The PDK used here is ASAP7 with modified .lib files: the timing, capacitance and power values were changed, while the .lef, .gds and wire RC files are unchanged. All results below are for the modified .lib, and differ from what the original PDK gives.

**config.mk**
```make
export PLATFORM = asap7
export DESIGN_NAME = data_memory_arbiter
export DESIGN_NICKNAME = d
export VERILOG_FILES = /design/src/rtl/data_memory_arbiter.sv
export SDC_FILE = /design/constraint.sdc
export NUM_CORES = 1
export LEC_CHECK = 0
export BUFFER_PORTS_ARGS = -buffer_cell BUFx3_ASAP7_75t_R
export CAP_MARGIN = 20
export CORE_ASPECT_RATIO = 1.25
export CORE_MARGIN = 1.2
export CORE_UTILIZATION = 34
export CORNER = TC
export DETAILED_ROUTE_END_ITERATION = 6
export SLEW_MARGIN = 20
export SYNTH_ARGS = -nofsm -noshare
export SYNTH_HDL_FRONTEND = slang
export SYNTH_SLANG_ARGS = --single-unit
export TC_NLDM_LIB_FILES = /design/modified/asap7sc7p5t_AO_RVT_TT_nldm_211120.lib /design/modified/asap7sc7p5t_INVBUF_RVT_TT_nldm_220122.lib /design/modified/asap7sc7p5t_OA_RVT_TT_nldm_211120.lib /design/modified/asap7sc7p5t_SIMPLE_RVT_TT_nldm_211120.lib /design/modified/asap7sc7p5t_SEQ_RVT_TT_nldm_220123.lib
```
**constraint.sdc**
```tcl
# times in ps, capacitances in fF
create_clock -name clk_i -period 430 [get_ports clk_i]
set_input_delay 129 -clock clk_i [delete_from_list [all_inputs] [get_ports clk_i]]
set_output_delay 129 -clock clk_i [all_outputs]
set_load 0.5 [all_outputs]
```
**src/rtl/data_memory_arbiter.sv**
```systemverilog
`default_nettype none
// ============================================================================
//  Module      : data_memory_arbiter
//  Description : Round-robin arbiter sharing one single-ported data memory
//                between a CPU load/store port (0) and a debug/DMA port (1).
//                The winning request is latched, presented to the memory for
//                LAT cycles, then acknowledged with a one-cycle pulse.
//  Revision    : 1.0 - initial release
// ============================================================================
module data_memory_arbiter #(
    parameter int ADDR_W = 32,
    parameter int DATA_W = 32,
    parameter int LAT    = 2     // legal range 1..15
) (
    input  logic              clk_i,
    input  logic              rst_i,       // asynchronous, active low

    input  logic              req0_i,
    input  logic              we0_i,
    input  logic [ADDR_W-1:0] addr0_i,
    input  logic [DATA_W-1:0] wdata0_i,
    output logic              ack0_o,
    output logic [DATA_W-1:0] rdata0_o,

    input  logic              req1_i,
    input  logic              we1_i,
    input  logic [ADDR_W-1:0] addr1_i,
    input  logic [DATA_W-1:0] wdata1_i,
    output logic              ack1_o,
    output logic [DATA_W-1:0] rdata1_o,

    output logic [ADDR_W-1:0] mem_addr_o,
    output logic [DATA_W-1:0] mem_wdata_o,
    output logic              mem_write_o,
    output logic              mem_read_o,
    input  logic [DATA_W-1:0] mem_rdata_i,

    output logic              busy_o
);

    typedef enum logic [1:0] {
        ST_IDLE   = 2'd0,
        ST_ACCESS = 2'd1,
        ST_DONE   = 2'd2
    } state_t;

    // Counter value on the final access cycle; 4 bits covers LAT up to 15.
    localparam logic [3:0] C_CNT_LAST = 4'(LAT - 1);

    state_t              state_q, state_d;
    logic                ptr_q,   ptr_d;     // preferred port when both request
    logic                gnt_q,   gnt_d;     // port owning the current transfer
    logic                we_q,    we_d;
    logic [ADDR_W-1:0]   addr_q,  addr_d;
    logic [DATA_W-1:0]   wdata_q, wdata_d;
    logic [3:0]          cnt_q,   cnt_d;
    logic [DATA_W-1:0]   rdata0_q, rdata0_d;
    logic [DATA_W-1:0]   rdata1_q, rdata1_d;

    logic                w_grant;

    // Pick the winner: a lone requester wins outright, a tie goes to the pointer.
    always_comb begin
        w_grant = 1'b0;
        if (req0_i && req1_i) begin
            w_grant = ptr_q;
        end else if (req1_i) begin
            w_grant = 1'b1;
        end
    end

    // Next-state logic: latch in IDLE, count in ACCESS, rotate priority in DONE.
    always_comb begin
        state_d  = state_q;
        ptr_d    = ptr_q;
        gnt_d    = gnt_q;
        we_d     = we_q;
        addr_d   = addr_q;
        wdata_d  = wdata_q;
        cnt_d    = cnt_q;
        rdata0_d = rdata0_q;
        rdata1_d = rdata1_q;

        case (state_q)
            ST_IDLE: begin
                if (req0_i || req1_i) begin
                    gnt_d   = w_grant;
                    we_d    = w_grant ? we1_i    : we0_i;
                    addr_d  = w_grant ? addr1_i  : addr0_i;
                    wdata_d = w_grant ? wdata1_i : wdata0_i;
                    cnt_d   = 4'd0;
                    state_d = ST_ACCESS;
                end
            end
            ST_ACCESS: begin
                cnt_d = cnt_q + 4'd1;
                if (cnt_q == C_CNT_LAST) begin
                    // Read data is sampled on the last strobed edge.
                    if (!we_q) begin
                        if (gnt_q) begin
                            rdata1_d = mem_rdata_i;
                        end else begin
                            rdata0_d = mem_rdata_i;
                        end
                    end
                    state_d = ST_DONE;
                end
            end
            ST_DONE: begin
                // Hand priority to the port that just lost.
                ptr_d   = ~gnt_q;
                state_d = ST_IDLE;
            end
            default: begin
                state_d = ST_IDLE;
            end
        endcase
    end

    // State and datapath registers; reset aborts any transfer in flight.
    always_ff @(posedge clk_i or negedge rst_i) begin
        if (!rst_i) begin
            state_q  <= ST_IDLE;
            ptr_q    <= 1'b0;
            gnt_q    <= 1'b0;
            we_q     <= 1'b0;
            addr_q   <= '0;
            wdata_q  <= '0;
            cnt_q    <= 4'd0;
            rdata0_q <= '0;
            rdata1_q <= '0;
        end else begin
            state_q  <= state_d;
            ptr_q    <= ptr_d;
            gnt_q    <= gnt_d;
            we_q     <= we_d;
            addr_q   <= addr_d;
            wdata_q  <= wdata_d;
            cnt_q    <= cnt_d;
            rdata0_q <= rdata0_d;
            rdata1_q <= rdata1_d;
        end
    end

    // Memory side and acknowledges are decoded purely from registered state.
    assign mem_addr_o  = addr_q;
    assign mem_wdata_o = wdata_q;
    assign mem_write_o = (state_q == ST_ACCESS) &&  we_q;
    assign mem_read_o  = (state_q == ST_ACCESS) && !we_q;
    assign ack0_o      = (state_q == ST_DONE) && !gnt_q;
    assign ack1_o      = (state_q == ST_DONE) &&  gnt_q;
    assign rdata0_o    = rdata0_q;
    assign rdata1_o    = rdata1_q;
    assign busy_o      = (state_q != ST_IDLE);

endmodule
`default_nettype wire
```
**asap7_excerpts/config.mk**
```make
# Some lines of asap7/config.mk
# A value set with ?= is a default, which the design's own settings replace.
export DONT_USE_CELLS          = *x1p*_ASAP7* *xp*_ASAP7*
export DONT_USE_CELLS          += SDF* ICG*
export MIN_ROUTING_LAYER       ?= M2
export MIN_CLK_ROUTING_LAYER   ?= M4
export MAX_ROUTING_LAYER       ?= M7
```
**asap7_excerpts/tech.lef**
```lef
# Some lines of asap7/lef/asap7_tech_1x_201209.lef
LAYER M1
  TYPE ROUTING ;
  DIRECTION VERTICAL ;
  PITCH 0.036 ;
  WIDTH 0.018 ;
END M1
LAYER M2
  TYPE ROUTING ;
  DIRECTION HORIZONTAL ;
  WIDTH 0.018 ;
  PITCH 0.045 0.036 ;
END M2
LAYER M3
  TYPE ROUTING ;
  DIRECTION VERTICAL ;
  PITCH 0.036 ;
  WIDTH 0.018 ;
END M3
LAYER M4
  TYPE ROUTING ;
  DIRECTION HORIZONTAL ;
  PITCH 0.048 ;
  WIDTH 0.024 ;
END M4
LAYER M5
  TYPE ROUTING ;
  DIRECTION VERTICAL ;
  PITCH 0.048 ;
  WIDTH 0.024 ;
END M5
LAYER M6
  TYPE ROUTING ;
  DIRECTION HORIZONTAL ;
  PITCH 0.064 ;
  WIDTH 0.032 ;
END M6
LAYER M7
  TYPE ROUTING ;
  DIRECTION VERTICAL ;
  PITCH 0.064 ;
  WIDTH 0.032 ;
  TYPE ROUTING ;
  DIRECTION VERTICAL ;
END M7
# Some lines of asap7/lef/asap7sc7p5t_28_R_1x_220121a.lef
SITE asap7sc7p5t
  CLASS CORE ;
  SIZE 0.054 BY 0.270 ;
END asap7sc7p5t
```
**asap7_excerpts/setRC.tcl**
```tcl
# Some lines of asap7/setRC.tcl
# kohm/um and fF/um, for estimates until the routed wires are extracted.
set_layer_rc -layer M2 -resistance 4.62311E-02 -capacitance 1.84542E-01
set_layer_rc -layer M3 -resistance 3.63251E-02 -capacitance 1.53955E-01
set_layer_rc -layer M4 -resistance 2.03083E-02 -capacitance 1.89434E-01
set_layer_rc -layer M5 -resistance 1.93005E-02 -capacitance 1.71593E-01
set_layer_rc -layer M6 -resistance 1.18619E-02 -capacitance 1.76146E-01
set_layer_rc -layer M7 -resistance 1.25311E-02 -capacitance 1.47030E-01
set_wire_rc -signal -resistance 3.23151E-02 -capacitance 1.73323E-01
set_wire_rc -clock -resistance 5.13971E-02 -capacitance 1.44549E-01
```
**asap7_excerpts/modified/cells.lib**
```liberty
/* modified .lib (not the original values) */
/* An excerpt, not the whole library; the values are the modified ones that the flow read. Cells:
   for some kinds of gate, the type with the most instances after synthesis of the first run. Some
   cells of the worst setup path after layout of the first run are included. Some of that path's
   arcs have their delay table, with only the index points near the path's slews and loads. The
   other tables are samples, cut to their first index points. Units and nominal conditions, the same
   in each file, are given once. Everything else is left out. */
/* /design/modified/asap7sc7p5t_AO_RVT_TT_nldm_211120.lib (modified) */
library (asap7sc7p5t_AO_RVT_TT_nldm_211120) {
  delay_model : table_lookup;
  capacitive_load_unit (1,ff);
  leakage_power_unit : "1pW";
  time_unit : "1ps";
  voltage_unit : "1V";
  nom_voltage : 0.7;
  lu_table_template (delay_template_7x7_x1) {
    variable_1 : input_net_transition;
    variable_2 : total_output_net_capacitance;
  }
  power_lut_template (power_template_7x7_x1) {
    variable_1 : input_transition_time;
    variable_2 : total_output_net_capacitance;
  }
  cell (AOI22x1_ASAP7_75t_R) {
    area : 0.1458;
    leakage_power () {
      value : 216.901;
    }
    pin (Y) {
      direction : output;
      function : "(!A1 * !B1) + (!A1 * !B2) + (!A2 * !B1) + (!A2 * !B2)";
      max_capacitance : 46.08;
      timing () {
        related_pin : "A1";
        timing_sense : negative_unate;
        timing_type : combinational;
        cell_rise (delay_template_7x7_x1) {
          index_1 ("5, 10");
          index_2 ("0.72, 1.44, 2.88");
          values ( \
            "7.02802, 8.7287, 12.0758", \
            "7.94559, 9.6049, 12.961" \
          );
        }
      }
      internal_power () {
        related_pin : "B2";
        when : "(!A1 * !A2 * B1)";
        rise_power (power_template_7x7_x1) {
          index_1 ("5, 10");
          index_2 ("0.72, 1.44, 2.88");
          values ( \
            "0.339605, 0.342809, 0.345684", \
            "0.33307, 0.337036, 0.341207" \
          );
        }
      }
    }
    pin (A1) {
      direction : input;
      capacitance : 1.07125;
      rise_capacitance : 1.07125;
      fall_capacitance : 1.05369;
    }
    pin (A2) {
      direction : input;
      capacitance : 1.20547;
      rise_capacitance : 1.20541;
      fall_capacitance : 1.20547;
    }
    pin (B1) {
      direction : input;
      capacitance : 0.977455;
      rise_capacitance : 0.977455;
      fall_capacitance : 0.976512;
    }
    pin (B2) {
      direction : input;
      capacitance : 1.12135;
      rise_capacitance : 1.10734;
      fall_capacitance : 1.12135;
    }
  }
}
/* /design/modified/asap7sc7p5t_INVBUF_RVT_TT_nldm_220122.lib (modified) */
library (asap7sc7p5t_INVBUF_RVT_TT_nldm_211120) {
  lu_table_template (delay_template_7x7_x1) {
    variable_1 : input_net_transition;
    variable_2 : total_output_net_capacitance;
  }
  cell (BUFx2_ASAP7_75t_R) {
    area : 0.0729;
    leakage_power () {
      value : 178.718;
    }
    pin (Y) {
      direction : output;
      function : "A";
      max_capacitance : 92.16;
    }
    pin (A) {
      direction : input;
      capacitance : 0.630449;
      rise_capacitance : 0.630449;
      fall_capacitance : 0.630391;
    }
  }
  cell (BUFx3_ASAP7_75t_R) {
    area : 0.08748;
    pin (Y) {
      direction : output;
      function : "A";
      max_capacitance : 92.16;
      timing () {
        related_pin : "A";
        timing_sense : positive_unate;
        timing_type : combinational;
        cell_rise (delay_template_7x7_x1) {
          index_1 ("80, 160");
          index_2 ("1.44, 2.88");
          values ( \
            "24.8393, 26.7962", \
            "31.8781, 34.0654" \
          );
        }
      }
    }
    pin (A) {
      direction : input;
      capacitance : 0.742916;
      rise_capacitance : 0.742916;
      fall_capacitance : 0.742888;
    }
  }
  cell (INVx1_ASAP7_75t_R) {
    area : 0.04374;
    leakage_power () {
      value : 60.3674;
    }
    pin (Y) {
      direction : output;
      function : "!A";
      max_capacitance : 46.08;
    }
    pin (A) {
      direction : input;
      capacitance : 0.557935;
      rise_capacitance : 0.557935;
      fall_capacitance : 0.557682;
    }
  }
  cell (INVx4_ASAP7_75t_R) {
    area : 0.08748;
    pin (Y) {
      direction : output;
      function : "!A";
      max_capacitance : 184.32;
      timing () {
        related_pin : "A";
        timing_sense : negative_unate;
        timing_type : combinational;
        cell_rise (delay_template_7x7_x1) {
          index_1 ("10, 20, 40");
          index_2 ("2.88, 5.76");
          values ( \
            "7.78548, 10.5114", \
            "10.3617, 13.9031", \
            "13.9166, 18.792" \
          );
        }
      }
    }
    pin (A) {
      direction : input;
      capacitance : 2.10281;
      rise_capacitance : 2.10249;
      fall_capacitance : 2.10281;
    }
  }
}
/* /design/modified/asap7sc7p5t_OA_RVT_TT_nldm_211120.lib (modified) */
library (asap7sc7p5t_OA_RVT_TT_nldm_211120) {
  lu_table_template (delay_template_7x7_x1) {
    variable_1 : input_net_transition;
    variable_2 : total_output_net_capacitance;
  }
  cell (OA21x2_ASAP7_75t_R) {
    area : 0.10206;
    leakage_power () {
      value : 300.519;
    }
    pin (Y) {
      direction : output;
      function : "(A1 * B) + (A2 * B)";
      max_capacitance : 92.16;
      timing () {
        related_pin : "A1";
        timing_sense : positive_unate;
        timing_type : combinational;
        cell_rise (delay_template_7x7_x1) {
          index_1 ("5, 10");
          index_2 ("1.44, 2.88");
          values ( \
            "10.9381, 12.8506", \
            "11.7268, 13.638" \
          );
        }
      }
    }
    pin (A1) {
      direction : input;
      capacitance : 0.676714;
      rise_capacitance : 0.667517;
      fall_capacitance : 0.676714;
    }
    pin (A2) {
      direction : input;
      capacitance : 0.713567;
      rise_capacitance : 0.712387;
      fall_capacitance : 0.713567;
    }
    pin (B) {
      direction : input;
      capacitance : 0.698638;
      rise_capacitance : 0.698638;
      fall_capacitance : 0.689435;
    }
  }
}
/* /design/modified/asap7sc7p5t_SIMPLE_RVT_TT_nldm_211120.lib (modified) */
library (asap7sc7p5t_SIMPLE_RVT_TT_nldm_211120) {
  lu_table_template (delay_template_7x7_x1) {
    variable_1 : input_net_transition;
    variable_2 : total_output_net_capacitance;
  }
  power_lut_template (power_template_7x7_x1) {
    variable_1 : input_transition_time;
    variable_2 : total_output_net_capacitance;
  }
  cell (AND3x4_ASAP7_75t_R) {
    area : 0.20412;
    pin (Y) {
      direction : output;
      function : "(A * B * C)";
      max_capacitance : 184.32;
      timing () {
        related_pin : "C";
        timing_sense : positive_unate;
        timing_type : combinational;
        cell_rise (delay_template_7x7_x1) {
          index_1 ("10, 20");
          index_2 ("11.52, 23.04, 46.08");
          values ( \
            "23.4617, 30.6335, 44.1815", \
            "24.6229, 31.7948, 45.3474" \
          );
        }
      }
    }
    pin (A) {
      direction : input;
      capacitance : 0.855623;
      rise_capacitance : 0.854406;
      fall_capacitance : 0.855623;
    }
    pin (B) {
      direction : input;
      capacitance : 0.819445;
      rise_capacitance : 0.819445;
      fall_capacitance : 0.78808;
    }
    pin (C) {
      direction : input;
      capacitance : 0.84692;
      rise_capacitance : 0.84692;
      fall_capacitance : 0.814644;
    }
  }
  cell (AND4x1_ASAP7_75t_R) {
    area : 0.10206;
    leakage_power () {
      value : 87.5214;
    }
    pin (Y) {
      direction : output;
      function : "(A * B * C * D)";
      max_capacitance : 46.08;
      internal_power () {
        related_pin : "D";
        rise_power (power_template_7x7_x1) {
          index_1 ("5, 10");
          index_2 ("0.72, 1.44");
          values ( \
            "0.099461, 0.102983", \
            "0.0963187, 0.0997419" \
          );
        }
      }
    }
    pin (A) {
      direction : input;
      capacitance : 0.511373;
      rise_capacitance : 0.510378;
      fall_capacitance : 0.511373;
    }
    pin (B) {
      direction : input;
      capacitance : 0.475168;
      rise_capacitance : 0.475168;
      fall_capacitance : 0.465405;
    }
    pin (C) {
      direction : input;
      capacitance : 0.472401;
      rise_capacitance : 0.472401;
      fall_capacitance : 0.461037;
    }
    pin (D) {
      direction : input;
      capacitance : 0.48829;
      rise_capacitance : 0.48829;
      fall_capacitance : 0.47713;
    }
  }
  cell (NAND2x1_ASAP7_75t_R) {
    area : 0.08748;
    leakage_power () {
      value : 141.415;
    }
    pin (Y) {
      direction : output;
      function : "(!A) + (!B)";
      max_capacitance : 46.08;
      timing () {
        related_pin : "A";
        timing_sense : negative_unate;
        timing_type : combinational;
        cell_rise (delay_template_7x7_x1) {
          index_1 ("5, 10, 20");
          index_2 ("0.72, 1.44, 2.88");
          values ( \
            "8.19791, 10.5396, 15.107", \
            "9.55307, 11.9717, 16.5238", \
            "12.4431, 14.8161, 19.4246" \
          );
        }
      }
    }
    pin (A) {
      direction : input;
      capacitance : 1.00008;
      rise_capacitance : 1.00008;
      fall_capacitance : 0.963511;
    }
    pin (B) {
      direction : input;
      capacitance : 1.00023;
      rise_capacitance : 0.998731;
      fall_capacitance : 1.00023;
    }
  }
  cell (NOR2x1_ASAP7_75t_R) {
    area : 0.08748;
    leakage_power () {
      value : 109.144;
    }
    pin (Y) {
      direction : output;
      function : "(!A * !B)";
      max_capacitance : 46.08;
      timing () {
        related_pin : "A";
        timing_sense : negative_unate;
        timing_type : combinational;
        cell_rise (delay_template_7x7_x1) {
          index_1 ("5, 10");
          index_2 ("0.72, 1.44, 2.88");
          values ( \
            "9.21118, 11.9957, 17.4812", \
            "10.7035, 13.51, 19.024" \
          );
        }
      }
    }
    pin (A) {
      direction : input;
      capacitance : 1.02139;
      rise_capacitance : 0.983018;
      fall_capacitance : 1.02139;
    }
    pin (B) {
      direction : input;
      capacitance : 1.03752;
      rise_capacitance : 1.03752;
      fall_capacitance : 1.035;
    }
  }
  cell (OR3x1_ASAP7_75t_R) {
    area : 0.08748;
    leakage_power () {
      value : 188.682;
    }
    pin (Y) {
      direction : output;
      function : "(A) + (B) + (C)";
      max_capacitance : 46.08;
      timing () {
        related_pin : "A";
        timing_sense : positive_unate;
        timing_type : combinational;
        cell_rise (delay_template_7x7_x1) {
          index_1 ("5, 10");
          index_2 ("0.72, 1.44, 2.88");
          values ( \
            "10.7768, 13.2556, 17.9664", \
            "12.1341, 14.6083, 19.3264" \
          );
        }
      }
    }
    pin (A) {
      direction : input;
      capacitance : 0.67432;
      rise_capacitance : 0.67432;
      fall_capacitance : 0.67193;
    }
    pin (B) {
      direction : input;
      capacitance : 0.630491;
      rise_capacitance : 0.617587;
      fall_capacitance : 0.630491;
    }
    pin (C) {
      direction : input;
      capacitance : 0.630817;
      rise_capacitance : 0.616709;
      fall_capacitance : 0.630817;
    }
  }
  cell (TIEHIx1_ASAP7_75t_R) {
    area : 0.04374;
    leakage_power () {
      value : 1.67475;
    }
    pin (H) {
      direction : output;
      function : "1";
    }
  }
  cell (XOR2x2_ASAP7_75t_R) {
    area : 0.16038;
    leakage_power () {
      value : 323.048;
    }
    pin (Y) {
      direction : output;
      function : "(A * !B) + (!A * B)";
      max_capacitance : 92.16;
      timing () {
        related_pin : "A";
        timing_sense : positive_unate;
        timing_type : combinational;
        when : "!B";
        cell_rise (delay_template_7x7_x1) {
          index_1 ("5, 10, 20");
          index_2 ("1.44, 2.88, 5.76");
          values ( \
            "12.9905, 15.1936, 18.9694", \
            "13.6708, 15.8724, 19.6481", \
            "14.9322, 17.1235, 20.8861" \
          );
        }
      }
    }
    pin (A) {
      direction : input;
      capacitance : 0.73667;
      rise_capacitance : 0.671318;
      fall_capacitance : 0.73667;
    }
    pin (B) {
      direction : input;
      capacitance : 0.777625;
      rise_capacitance : 0.777625;
      fall_capacitance : 0.77147;
    }
  }
}
/* /design/modified/asap7sc7p5t_SEQ_RVT_TT_nldm_220123.lib (modified) */
library (asap7sc7p5t_SEQ_RVT_TT_nldm_220123) {
  lu_table_template (delay_template_7x7) {
    variable_1 : input_net_transition;
    variable_2 : total_output_net_capacitance;
  }
  power_lut_template (passive_power_template_7x1) {
    variable_1 : input_transition_time;
  }
  cell (DFFASRHQNx1_ASAP7_75t_R) {
    area : 0.37908;
    leakage_power () {
      value : 259.7;
    }
    pin (QN) {
      direction : output;
      function : "IQN";
      max_capacitance : 46.08;
      timing () {
        related_pin : "CLK";
        timing_sense : non_unate;
        timing_type : rising_edge;
        cell_fall (delay_template_7x7) {
          index_1 ("5, 10, 20");
          index_2 ("5.76, 11.52, 23.04");
          values ( \
            "45.9678, 58.2882, 80.3911", \
            "46.9535, 59.2766, 81.3772", \
            "48.8705, 61.1946, 83.2958" \
          );
        }
      }
    }
    pin (CLK) {
      direction : input;
      capacitance : 0.462899;
      rise_capacitance : 0.462899;
      fall_capacitance : 0.461096;
      internal_power () {
        when : "(!D * !RESETN * !SETN * !QN)";
        rise_power (passive_power_template_7x1) {
          index_1 ("5, 10, 20");
          values ( \
            "0.293715, 0.290519, 0.285151" \
          );
        }
      }
    }
    pin (D) {
      direction : input;
      capacitance : 0.561679;
      rise_capacitance : 0.561679;
      fall_capacitance : 0.558755;
    }
    pin (RESETN) {
      direction : input;
      capacitance : 0.73979;
      rise_capacitance : 0.73979;
      fall_capacitance : 0.737324;
    }
    pin (SETN) {
      direction : input;
      capacitance : 1.07945;
      rise_capacitance : 1.07724;
      fall_capacitance : 1.07945;
    }
    ff (IQN,IQNN) {
      clear : "!SETN";
      clocked_on : "CLK";
      next_state : "!D";
      preset : "!RESETN";
    }
  }
}
```
# results with the modified .lib
# The excerpt's cells in the synthesized netlist of the first run
# synth_cell_usage
cell	count	total_area_um2
DFFASRHQNx1	137	51.934
INVx1	132	5.774
NAND2x1	68	5.949
AOI22x1	65	9.477
AND4x1	64	6.532
BUFx2	20	1.458
BUFx3	16	1.400
OA21x2	3	0.306
NOR2x1	3	0.262
OR3x1	2	0.175
AND3x4	1	0.204
XOR2x2	1	0.160
INVx4	1	0.087
TIEHIx1	1	0.044
types not in the excerpt (18)	170	19.712
total	684	103.474

# Slew, load and delay along the final worst setup path of the first run
# With extracted wires. A load is pins plus wire; the timer also models wire resistance, so a delay can differ from the table's value at that load.
# layout_path_start
path_kind	flip-flop to output port
launch_clock_arrival_ps	65.4
# layout_path_arcs
cell	arc	edges	wire_delay_in_ps	input_transition_ps	load_fF	arc_delay_ps	t_out_ps
DFFASRHQNx1	CLK->QN	rise->fall	0.0	10.8	7.35	50.1	115.5
INVx4	A->Y	fall->rise	0.8	39.6	4.15	15.9	132.2
AND3x4	C->Y	rise->rise	0.2	18.7	45.63	29.8	162.3
BUFx3	A->Y	rise->rise	20.3	93.1	0.86	25.2	207.7
# layout_path_end
arrival_ps	207.8
required_time_ps	301.0
slack_ps	93.2

# results with the modified .lib
==> impl_metrics.json, run 1 <==
{
  "synthSimpleGateAreaFrac_pct": 14.1,
  "syn2layout_area_growth_pct": 35.7,
  "synth_fa_ha_area_share_pct": 0,
  "postRouteAntennaNets": 0,
  "fin_cells": 1255,
  "slew_viol_final": 0,
  "yosys-top-cells-area": "DFFASRHQNx1 50%, AOI22x1 9.2%, AOI21x1 7.3%",
  "cp_slowest_cell": "DFFASRHQNx1",
  "start_util_pct": 34.7,
  "yosysMostFrequentCell": "DFFASRHQNx1",
  "rows": 71,
  "dieWidth_um": 18.0,
  "critical_path_peak_fanout": 67,
  "clock_sinks": 137,
  "cts_tree": "built",
  "cts_resized": 0,
  "grt-ovfl-total": 0,
  "total_power_w": 0.00210,
  "ir_drop_uv": 4200,
  "io_pins": 299,
  "tns_ps": 0,
  "synthXorXnorAreaFrac_pct": 0.155,
  "fin_skew_ps": 3.66,
  "synth_seq_area_share_pct": 50.2,
  "clock_latency_ps": 66,
  "min_path_type": "register to register",
  "ys_ff_latch": 137,
  "htree_levels": 4,
  "post-cts-setup-buffer-count": 0,
  "wl_m2_um": 992,
  "netlist_area_um2": 103,
  "maxCapViolCount": 0,
  "dp.cells": 1223,
  "worst_pin_slew_ps": 207,
  "ys_async_sr_fraction_pct": 100,
  "powerDensity_mw_per_mm2": 15000,
  "drcViolationCount": 0,
  "coreArea_um2": 298,
  "required_ps": 301,
  "grt_max_degree": 68,
  "grt_use_total_pct": 8.57,
  "relSlewSlack_pct": 35.3,
  "drtIter0Drc": 112,
  "synth_top_cells_by_count": "137 x DFFASRHQNx1, 132 x INVx1, 68 x NAND2x1",
  "start_kind": "register",
  "worst-setup-path-type": "register to primary output",
  "drt_wl_total_um": 2800,
  "cp.arrival_ps": 208,
  "grt_pass1_wl_um": 4270,
  "synth_comb_area_leader": "compound AO/OA/AOI/OAI gates",
  "cp_top_family": "flip-flops",
  "io_buffers": 298,
  "drt-vias-per-instance": 6.40,
  "dr_wl_m4_um": 450,
  "max_stage_delay_ps": 50,
  "synth_top_area_share_pct": 50.2,
  "fin_crit_sh_pct": 78.3,
  "detailed_place_hpwl_um": 2110,
  "synthFlopType": "DFFASRHQNx1",
  "rsz0062_at_grt": "false",
  "hold_viol_final": 0,
  "status": "complete, no violations",
  "root_buffer": "BUFx4",
  "drive_gt1_share_pct": 36.3,
  "yosysWarnings": 1,
  "place_area_um2": 135,
  "fin_crit_ps": 337,
  "routedWlPerCell_um": 2.23,
  "design_area_um2": 140,
  "worst-path-buf-inv": 2,
  "diodes": 0,
  "crit_path_end_kind": "primary output",
  "synth_compound_area_share_pct": 23.4,
  "clk_path_buf_depth": 2,
  "synth.distinct_cells": 32,
  "fillers": 1557,
  "setup_viol": 0,
  "syn_area_per_cell_um2": 0.151,
  "crit_path_cell_trace": "INVx4 -> AND3x4 -> BUFx3",
  "hold_buffers": 0,
  "dieArea_um2": 394,
  "die_height_um": 21.9,
  "grt_pass1_vias": 7516,
  "drtPass1Iterations": 2,
  "cts_buffers": 17,
  "max_freq_mhz": 2970,
  "yosys.area.top_type": "DFFASRHQNx1",
  "vias": 8035,
  "gp_congestion": 0.556,
  "p_leak_nw": 119,
  "cts.clk_slew.worst_paths_ps": 15,
  "final_nets": 1266,
  "synthCells": 684,
  "wl_m3_um": 1220
}
==> per-layer routing <==
metal | GRT usage [%] | up-vias | share of wire [%]
M5 | 3.10 | 2 | 5.0
M7 | 0 | - | 0
M1 | - | 2977 | -
M2 | 17.7 | 4348 | 35
M6 | 0 | 0 | 0
M4 | 6.77 | 150 | 16
M3 | 15.2 | 558 | 43
==> registers in the layout (all words and copies together) (netlist names) <==
name	cells
mem_addr_o	32
mem_wdata_o	32
rdata0_o	32
rdata1_o	32
cnt_q	4
state_q	2
gnt_q	1
ptr_q	1
we_q	1
==> where the power goes <==
| part | switching [W] | total [W] | internal (W) |
|---|---|---|---|
| Clock | 0.000165 | 0.000372 | 0.000207 |
| Combinational | 0.000517 | 0.000935 | 0.000418 |
| Sequential | 0.000106 | 0.000797 | 0.000691 |
==> layout by cell type, fill, tap and decap left out, drive strengths merged <==
cell type,n
DFFASRHQN,137
OR3,2
TIEHI,137
NAND2,69
OA21,3
OR4,1
AND2,3
BUF,341
NOR2,3
OAI21,2
NAND3,2
OR2,1
OA211,1
XOR2,1
AO21,66
AND3,5
OAI22,1
AOI21,65
AND4,65
INV,143
AOI22,65
==> final cells by class <==
cell class	instances	area (um^2)	share of cell area [%]
repair buffers	317	28.0	20.0
tie cells	137	5.99	4.27
inverters	135	5.98	4.26
well taps	142	4.14	2.95
clock inverters	8	0.656	0.467
multi-input cells	355	39.0	27.7
clock buffers	24	4.74	3.37
flip-flops and latches	137	51.9	37.0
==> worst paths after layout <==
| path | from | to | slack [ps] | depth (start not counted) |
|---|---|---|---|---|
| max in group asynchronous | rst_i | rdata1_o[7]$_DFFE_PN0P_ | 235 | 2 |
| min in group asynchronous | rst_i | mem_addr_o[18]$_DFFE_PN0P_ | 81 | 1 |
| min reg2reg | mem_addr_o[19]$_DFFE_PN0P_ | mem_addr_o[19]$_DFFE_PN0P_ | 31 | 1 |
| max reg2reg | gnt_q$_DFFE_PN0P_ | rdata1_o[7]$_DFFE_PN0P_ | 175 | 6 |
| max | state_q[0]$_DFFE_PN0P_ | mem_read_o | 93 | 3 |
| min | mem_addr_o[19]$_DFFE_PN0P_ | mem_addr_o[19]$_DFFE_PN0P_ | 31 | 1 |
==> stage by stage <==
| step | hold WS (ps) | setup slack (ps) | util [%] |
|---|---|---|---|
| 2_1_floorplan | 30.1 | 197 | - |
| 4_1_cts | 31.0 | 95.7 | 47.1 |
| 3_5_place_dp | 31.1 | 126 | 45.3 |
| 5_1_grt | 31.9 | 86.3 | 47.1 |
| 3_3_place_gp | 31.1 | 130 | 45.3 |
| 6_report | 30.8 | 93.2 | 47.1 |
==> kinds of logic (layout without fill, tap and decap cells) <==
family / count (synthesis) / in the layout
AO/OA/AOI/OAI: 203 / 203
flip-flops: 137 / 137
XOR/XNOR: 1 / 1
other: 1 / 137
AND/OR/NAND/NOR: 151 / 151
buffers and inverters: 191 / 484
Power figures use the tool's default switching activity.
==> run 2: changes to the inputs <==
==> constraint.sdc (replaced) <==
# times in ps, capacitances in fF
create_clock -name clk_i -period 315 [get_ports clk_i]
set_input_delay 94.5 -clock clk_i [delete_from_list [all_inputs] [get_ports clk_i]]
set_output_delay 94.5 -clock clk_i [all_outputs]
set_load 0.5 [all_outputs]
# results with the modified .lib
==> run 2 against run 1 <==
Wire length shrank 1.3%; critical path depth grew 1; clock skew rose by 0.85 ps; register-to-register slack lost 66 ps; utilization increased by 0.41 points; non-clock buffer count is 3 higher; flip-flop and latch count is the same; sequential share of layout area fell by 0.32 points; clock power rose by 39%; critical path type unchanged; final area grew 0.87%; hold slack worse by 0.058 ps; global-route usage down 0.14 points.
==> impl_metrics.json, run 2 (same netlist as run 1, synthesis figures left out) <==
{
  "final_nets": 1269,
  "powerDensity_mw_per_mm2": 20400,
  "ir_drop_uv": 7960,
  "cp.arrival_ps": 176,
  "hold_viol_final": 0,
  "cts.clk_slew.worst_paths_ps": 12,
  "min_path_type": "register to register",
  "grt-ovfl-total": 0,
  "dieWidth_um": 18.0,
  "drcViolationCount": 0,
  "gp_congestion": 0.552,
  "startpoint": "state_q[0]$_DFFE_PN0P_",
  "htree_levels": 4,
  "status": "complete, no violations",
  "relSlewSlack_pct": 61.7,
  "tns_ps": 0,
  "detailed_place_hpwl_um": 2090,
  "reg2reg_slack_ps": 110,
  "place_area_um2": 136,
  "drtIter0Drc": 112,
  "drtPass1Iterations": 3,
  "cts_buffers": 17,
  "fin_crit_sh_pct": 85.9,
  "fin_cells": 1258,
  "hold_buffers": 0,
  "clock_latency_ps": 66,
  "slew_viol_final": 0,
  "fin_skew_ps": 4.51,
  "worstHoldEndpoint": "mem_wdata_o[16]$_DFFE_PN0P_",
  "start_kind": "register",
  "io_pins": 299,
  "grt_use_total_pct": 8.42,
  "dp.cells": 1226,
  "critical_path_peak_fanout": 7,
  "final_common_cell": "BUFx3",
  "post-cts-setup-buffer-count": 0,
  "drt_wl_total_um": 2770,
  "max_freq_mhz": 3700,
  "drt-vias-per-instance": 6.35,
  "maxCapViolCount": 0,
  "diodes": 0,
  "worstHoldPathCells": 1,
  "clock_sinks": 137,
  "vias": 7989,
  "cts_tree": "built",
  "worst-setup-path-type": "register to primary output",
  "die_height_um": 21.9,
  "cts_resized": 0,
  "r2r-start": "cnt_q[0]$_DFFE_PN0P_",
  "crit_path_cell_trace": "INVx4 -> NAND2x1 -> NOR2x1 -> BUFx3",
  "cp_slowest_cell": "DFFASRHQNx1",
  "rows": 71,
  "required_ps": 221,
  "root_buffer": "BUFx4",
  "worst_pin_slew_ps": 123,
  "total_power_w": 0.00288,
  "syn2layout_area_growth_pct": 36.9,
  "setup_viol": 0,
  "max_stage_delay_ps": 50,
  "holdWs_ps": 30.8,
  "fin_crit_ps": 271,
  "clk_path_buf_depth": 2,
  "crit_path_end_kind": "primary output",
  "routedWlPerCell_um": 2.20,
  "coreArea_um2": 298,
  "grt_pass1_wl_um": 4200,
  "p_leak_nw": 120,
  "hold_path.startpoint": "mem_wdata_o[16]$_DFFE_PN0P_",
  "r2r_end": "rdata0_o[26]$_DFFE_PN0P_",
  "drive_gt1_share_pct": 36.5,
  "mostFrequentLayoutCells": "311 x BUFx3, 137 x DFFASRHQNx1, 137 x TIEHIx1",
  "postRouteAntennaNets": 0,
  "grt_pass1_vias": 7372,
  "grt_max_degree": 65,
  "reg2regPathDepth": 5,
  "rsz0062_at_grt": "false",
  "design_area_um2": 142,
  "io_buffers": 298,
  "start_util_pct": 34.7,
  "dieArea_um2": 394
}
## run 2: layout make-up
class	instances	area, um^2
Multi-Input combinational cell	355	39.0
Inverter	135	5.98
Tap cell	142	4.14
Clock inverter	12	1.71
Tie cell	137	5.99
Fill cell	1560	156
Timing Repair Buffer	320	28.5
Clock buffer	20	4.42
Sequential cell	137	51.9
## run 2: report_power, final
part	switching, W	internal, W
Combinational	0.000700	0.000577
Sequential	0.000147	0.000943
Clock	0.000237	0.000279
Total	0.00108	0.00180
## run 2: per-stage QoR
step	util [%]	worst slack (ps)
after floorplan	-	116
after global placement	45.5	74.1
after detailed placement	45.5	72.6
after CTS	47.5	39.9
after global routing	47.5	33.0
final	47.5	44.5
## run 2: routing by layer
| layer | part of all wire (%) | wire length (um) | vias up | global-route usage (%) |
|---|---|---|---|---|
| M2 | 36 | 1000 | 4326 | 18.1 |
| M1 | - | - | 2983 | - |
| M5 | 5.0 | 137 | 0 | 2.90 |
| M6 | 0 | 0 | 0 | 0 |
| M4 | 16 | 431 | 134 | 6.37 |
| M3 | 43 | 1190 | 546 | 14.6 |
| M7 | 0 | 0 | - | 0 |
## run 2: worst max path at each step
| stage | end | slack (ps) | cells past startpoint |
|---|---|---|---|
| detailed placement | mem_wdata_o[1]$_DFFE_PN0P_ | 73 | 6 |
| floorplan | cnt_q[3]$_DFFE_PN0P_ | 116 | 5 |
| CTS | mem_write_o | 40 | 4 |
| global placement | mem_addr_o[22]$_DFFE_PN0P_ | 74 | 6 |
| finish | mem_write_o | 44 | 4 |
| global route | mem_write_o | 33 | 4 |
## run 2: critical path: cells and delay by family, from the launching register on
| family | cells | cell delay (ps) |
|---|---|---|
| flops | 1 | 50 |
| simple gates | 2 | 30 |
| buf+inv | 2 | 29 |
==> run 3: changes to the inputs <==
--- a/config.mk
+++ b/config.mk
@@ -8,7 +8,7 @@
 export BUFFER_PORTS_ARGS = -buffer_cell BUFx3_ASAP7_75t_R
 export CAP_MARGIN = 20
 export CORE_ASPECT_RATIO = 1.25
-export CORE_MARGIN = 1.2
+export CORE_MARGIN = 0.75
 export CORE_UTILIZATION = 34
 export CORNER = TC
 export DETAILED_ROUTE_END_ITERATION = 6
==> constraint.sdc (replaced) <==
# times in ps, capacitances in fF
create_clock -name clk_i -period 315 [get_ports clk_i]
set_input_delay 31.5 -clock clk_i [delete_from_list [all_inputs] [get_ports clk_i]]
set_output_delay 31.5 -clock clk_i [all_outputs]
set_load 0.5 [all_outputs]
# results with the modified .lib
==> run 3 against run 2 <==
The run now ends with negative hold slack unresolved; clock-buffer cell count rose by 6; critical path depth unchanged; setup slack worse by 4.5 ps; via count up 19%; register-to-register slack got worse by 19 ps; wire length rose by 1.6%; clock skew down 0.76 ps; power rose by 6.9%; hold slack lost 35 ps; non-clock buffer count grew 326; flip-flop and latch count unchanged; clock power fell by 5.8%; largest power group unchanged; highest routed layer unchanged.
==> impl_metrics.json, run 3 (same netlist as run 1, synthesis figures left out) <==
{
  "status": "finished with violations",
  "violations": "negative hold slack",
  "fin_skew_ps": 3.74,
  "maxCapViolCount": 0,
  "fillers": 1604,
  "diodes": 0,
  "min_path_type": "input port to async pin",
  "p_leak_nw": 148,
  "cp.arrival_ps": 243,
  "critical_path_peak_fanout": 49,
  "clock_sinks": 137,
  "grt_use_total_pct": 9.22,
  "max_stage_delay_ps": 50,
  "startpoint": "state_q[0]$_DFFE_PN0P_",
  "mostFrequentLayoutCells": "329 x BUFx2, 311 x BUFx3, 137 x DFFASRHQNx1, 137 x TIEHIx1, 134 x INVx1",
  "max_freq_mhz": 3640,
  "cts_resized": 0,
  "drcViolationCount": 0,
  "worst_pin_slew_ps": 202,
  "root_buffer": "BUFx4",
  "dieWidth_um": 17.1,
  "start_util_pct": 34.2,
  "die_height_um": 21.0,
  "htree_levels": 4,
  "io_pins": 299,
  "drt_wl_total_um": 2810,
  "crit_path_cell_trace": "INVx4 -> AND3x4 -> BUFx3 -> BUFx3",
  "dp_slack_ps": 95.9,
  "relSlewSlack_pct": 36.9,
  "cts.clk_slew.worst_paths_ps": 12,
  "holdWs_ps": -4.00,
  "cp_slowest_cell": "DFFASRHQNx1",
  "required_ps": 284,
  "postRouteAntennaNets": 0,
  "syn2layout_area_growth_pct": 58.7,
  "post-cts-setup-buffer-count": 0,
  "cp_common_cell": "BUFx3",
  "design_area_um2": 164,
  "gp_congestion": 0.554,
  "slew_viol_final": 0,
  "cp_top_family": "buffers and inverters",
  "tns_ps": 0,
  "multiInputGateArea_um2": 39.0,
  "powerDensity_mw_per_mm2": 18800,
  "place_area_um2": 135,
  "routedWlPerCell_um": 1.77,
  "fin_crit_ps": 275,
  "drtIter0Drc": 128,
  "detailed_place_hpwl_um": 1900,
  "drtPass1Iterations": 4,
  "r2r-start": "state_q[0]$_DFFE_PN0P_",
  "vias": 9469,
  "hold_buffers": 253,
  "cts_tree": "built",
  "clk_path_buf_depth": 2,
  "worst-path-buf-inv": 3,
  "coreArea_um2": 302,
  "final_common_cell": "BUFx2",
  "ir_drop_uv": 7200,
  "setup_viol": 0,
  "final_nets": 1595,
  "start_kind": "register",
  "grt_pass1_vias": 8873,
  "hold_viol_final": 9,
  "timing.final.ws_setup_ps": 40.0,
  "fin_crit_sh_pct": 87.3,
  "crit_path_end_kind": "primary output",
  "grt_max_degree": 67,
  "dieArea_um2": 359,
  "rows": 72,
  "drt-vias-per-instance": 5.97,
  "cts_buffers": 17,
  "drive_gt1_share_pct": 50.7,
  "grt-ovfl-total": 0,
  "clock_latency_ps": 65,
  "rsz0062_at_grt": "false",
  "final-seq-area_um2": 51.9,
  "worst-setup-path-type": "register to primary output",
  "io_buffers": 298,
  "grt_pass1_wl_um": 4290
}
## run 3: cell count changes in the layout (fill, tap and decap cells not counted), sizes merged
cell / before / now
BUF: 340 / 672
INV: 144 / 140
CKINVDC: 3 / 0
## run 3: per-stage QoR
| stage | utilization (%) | hold WS, ps | std cells | power, W |
|---|---|---|---|---|
| floorplan | - | 19.4 | 820 | 0.00200 |
| global placement | 44.7 | 31.0 | 1225 | 0.00237 |
| detailed placement | 44.7 | 31.0 | 1225 | 0.00238 |
| CTS | 52.5 | -14.4 | 1509 | 0.00307 |
| global route | 54.3 | -2.95 | 1585 | 0.00321 |
| finish | 54.3 | -4.00 | 1585 | 0.00308 |
## run 3: per-layer routing
metal | share of wire (%) | global-route usage, % | wire length (um) | vias to the layer above
M1 | - | - | - | 3634
M2 | 35 | 19.4 | 995 | 5042
M3 | 49 | 18.8 | 1380 | 629
M4 | 11 | 4.07 | 308 | 164
M5 | 4.5 | 2.90 | 125 | 0
M6 | 0 | 0 | 0 | 0
M7 | 0 | 0 | 0 | -
## run 3: power breakdown
part / total, W / leakage, nW / switching, W / internal [W]
combinational: 0.00151 / 118 / 0.000773 / 0.000735
sequential: 0.00109 / 21.4 / 0.000142 / 0.000945
clock: 0.000486 / 9.56 / 0.000213 / 0.000274
## run 3: final cells by class
cell class                 count  area share, %
tap                          144           2.56
sequential                   137           31.6
clock inverter                 5          0.213
timing repair buffer         646           31.7
clock buffer                  26           2.90
tie                          137           3.65
inverter                     135           3.64
multi-input combinational    355           23.7
## run 3: final timing paths
check                                        endpoint  slack, ps  cells past startpoint
min in group clk_i         mem_addr_o[12]$_DFFE_PN0P_          8                      5
max in group asynchronous   mem_addr_o[2]$_DFFE_PN0P_        209                      3
max reg2reg                  rdata1_o[24]$_DFFE_PN0P_         90                      4
min reg2reg                      cnt_q[0]$_DFFE_PN0P_         36                      1
min                        mem_addr_o[28]$_DFFE_PN0P_         -4                      2
max                                        mem_read_o         40                      4
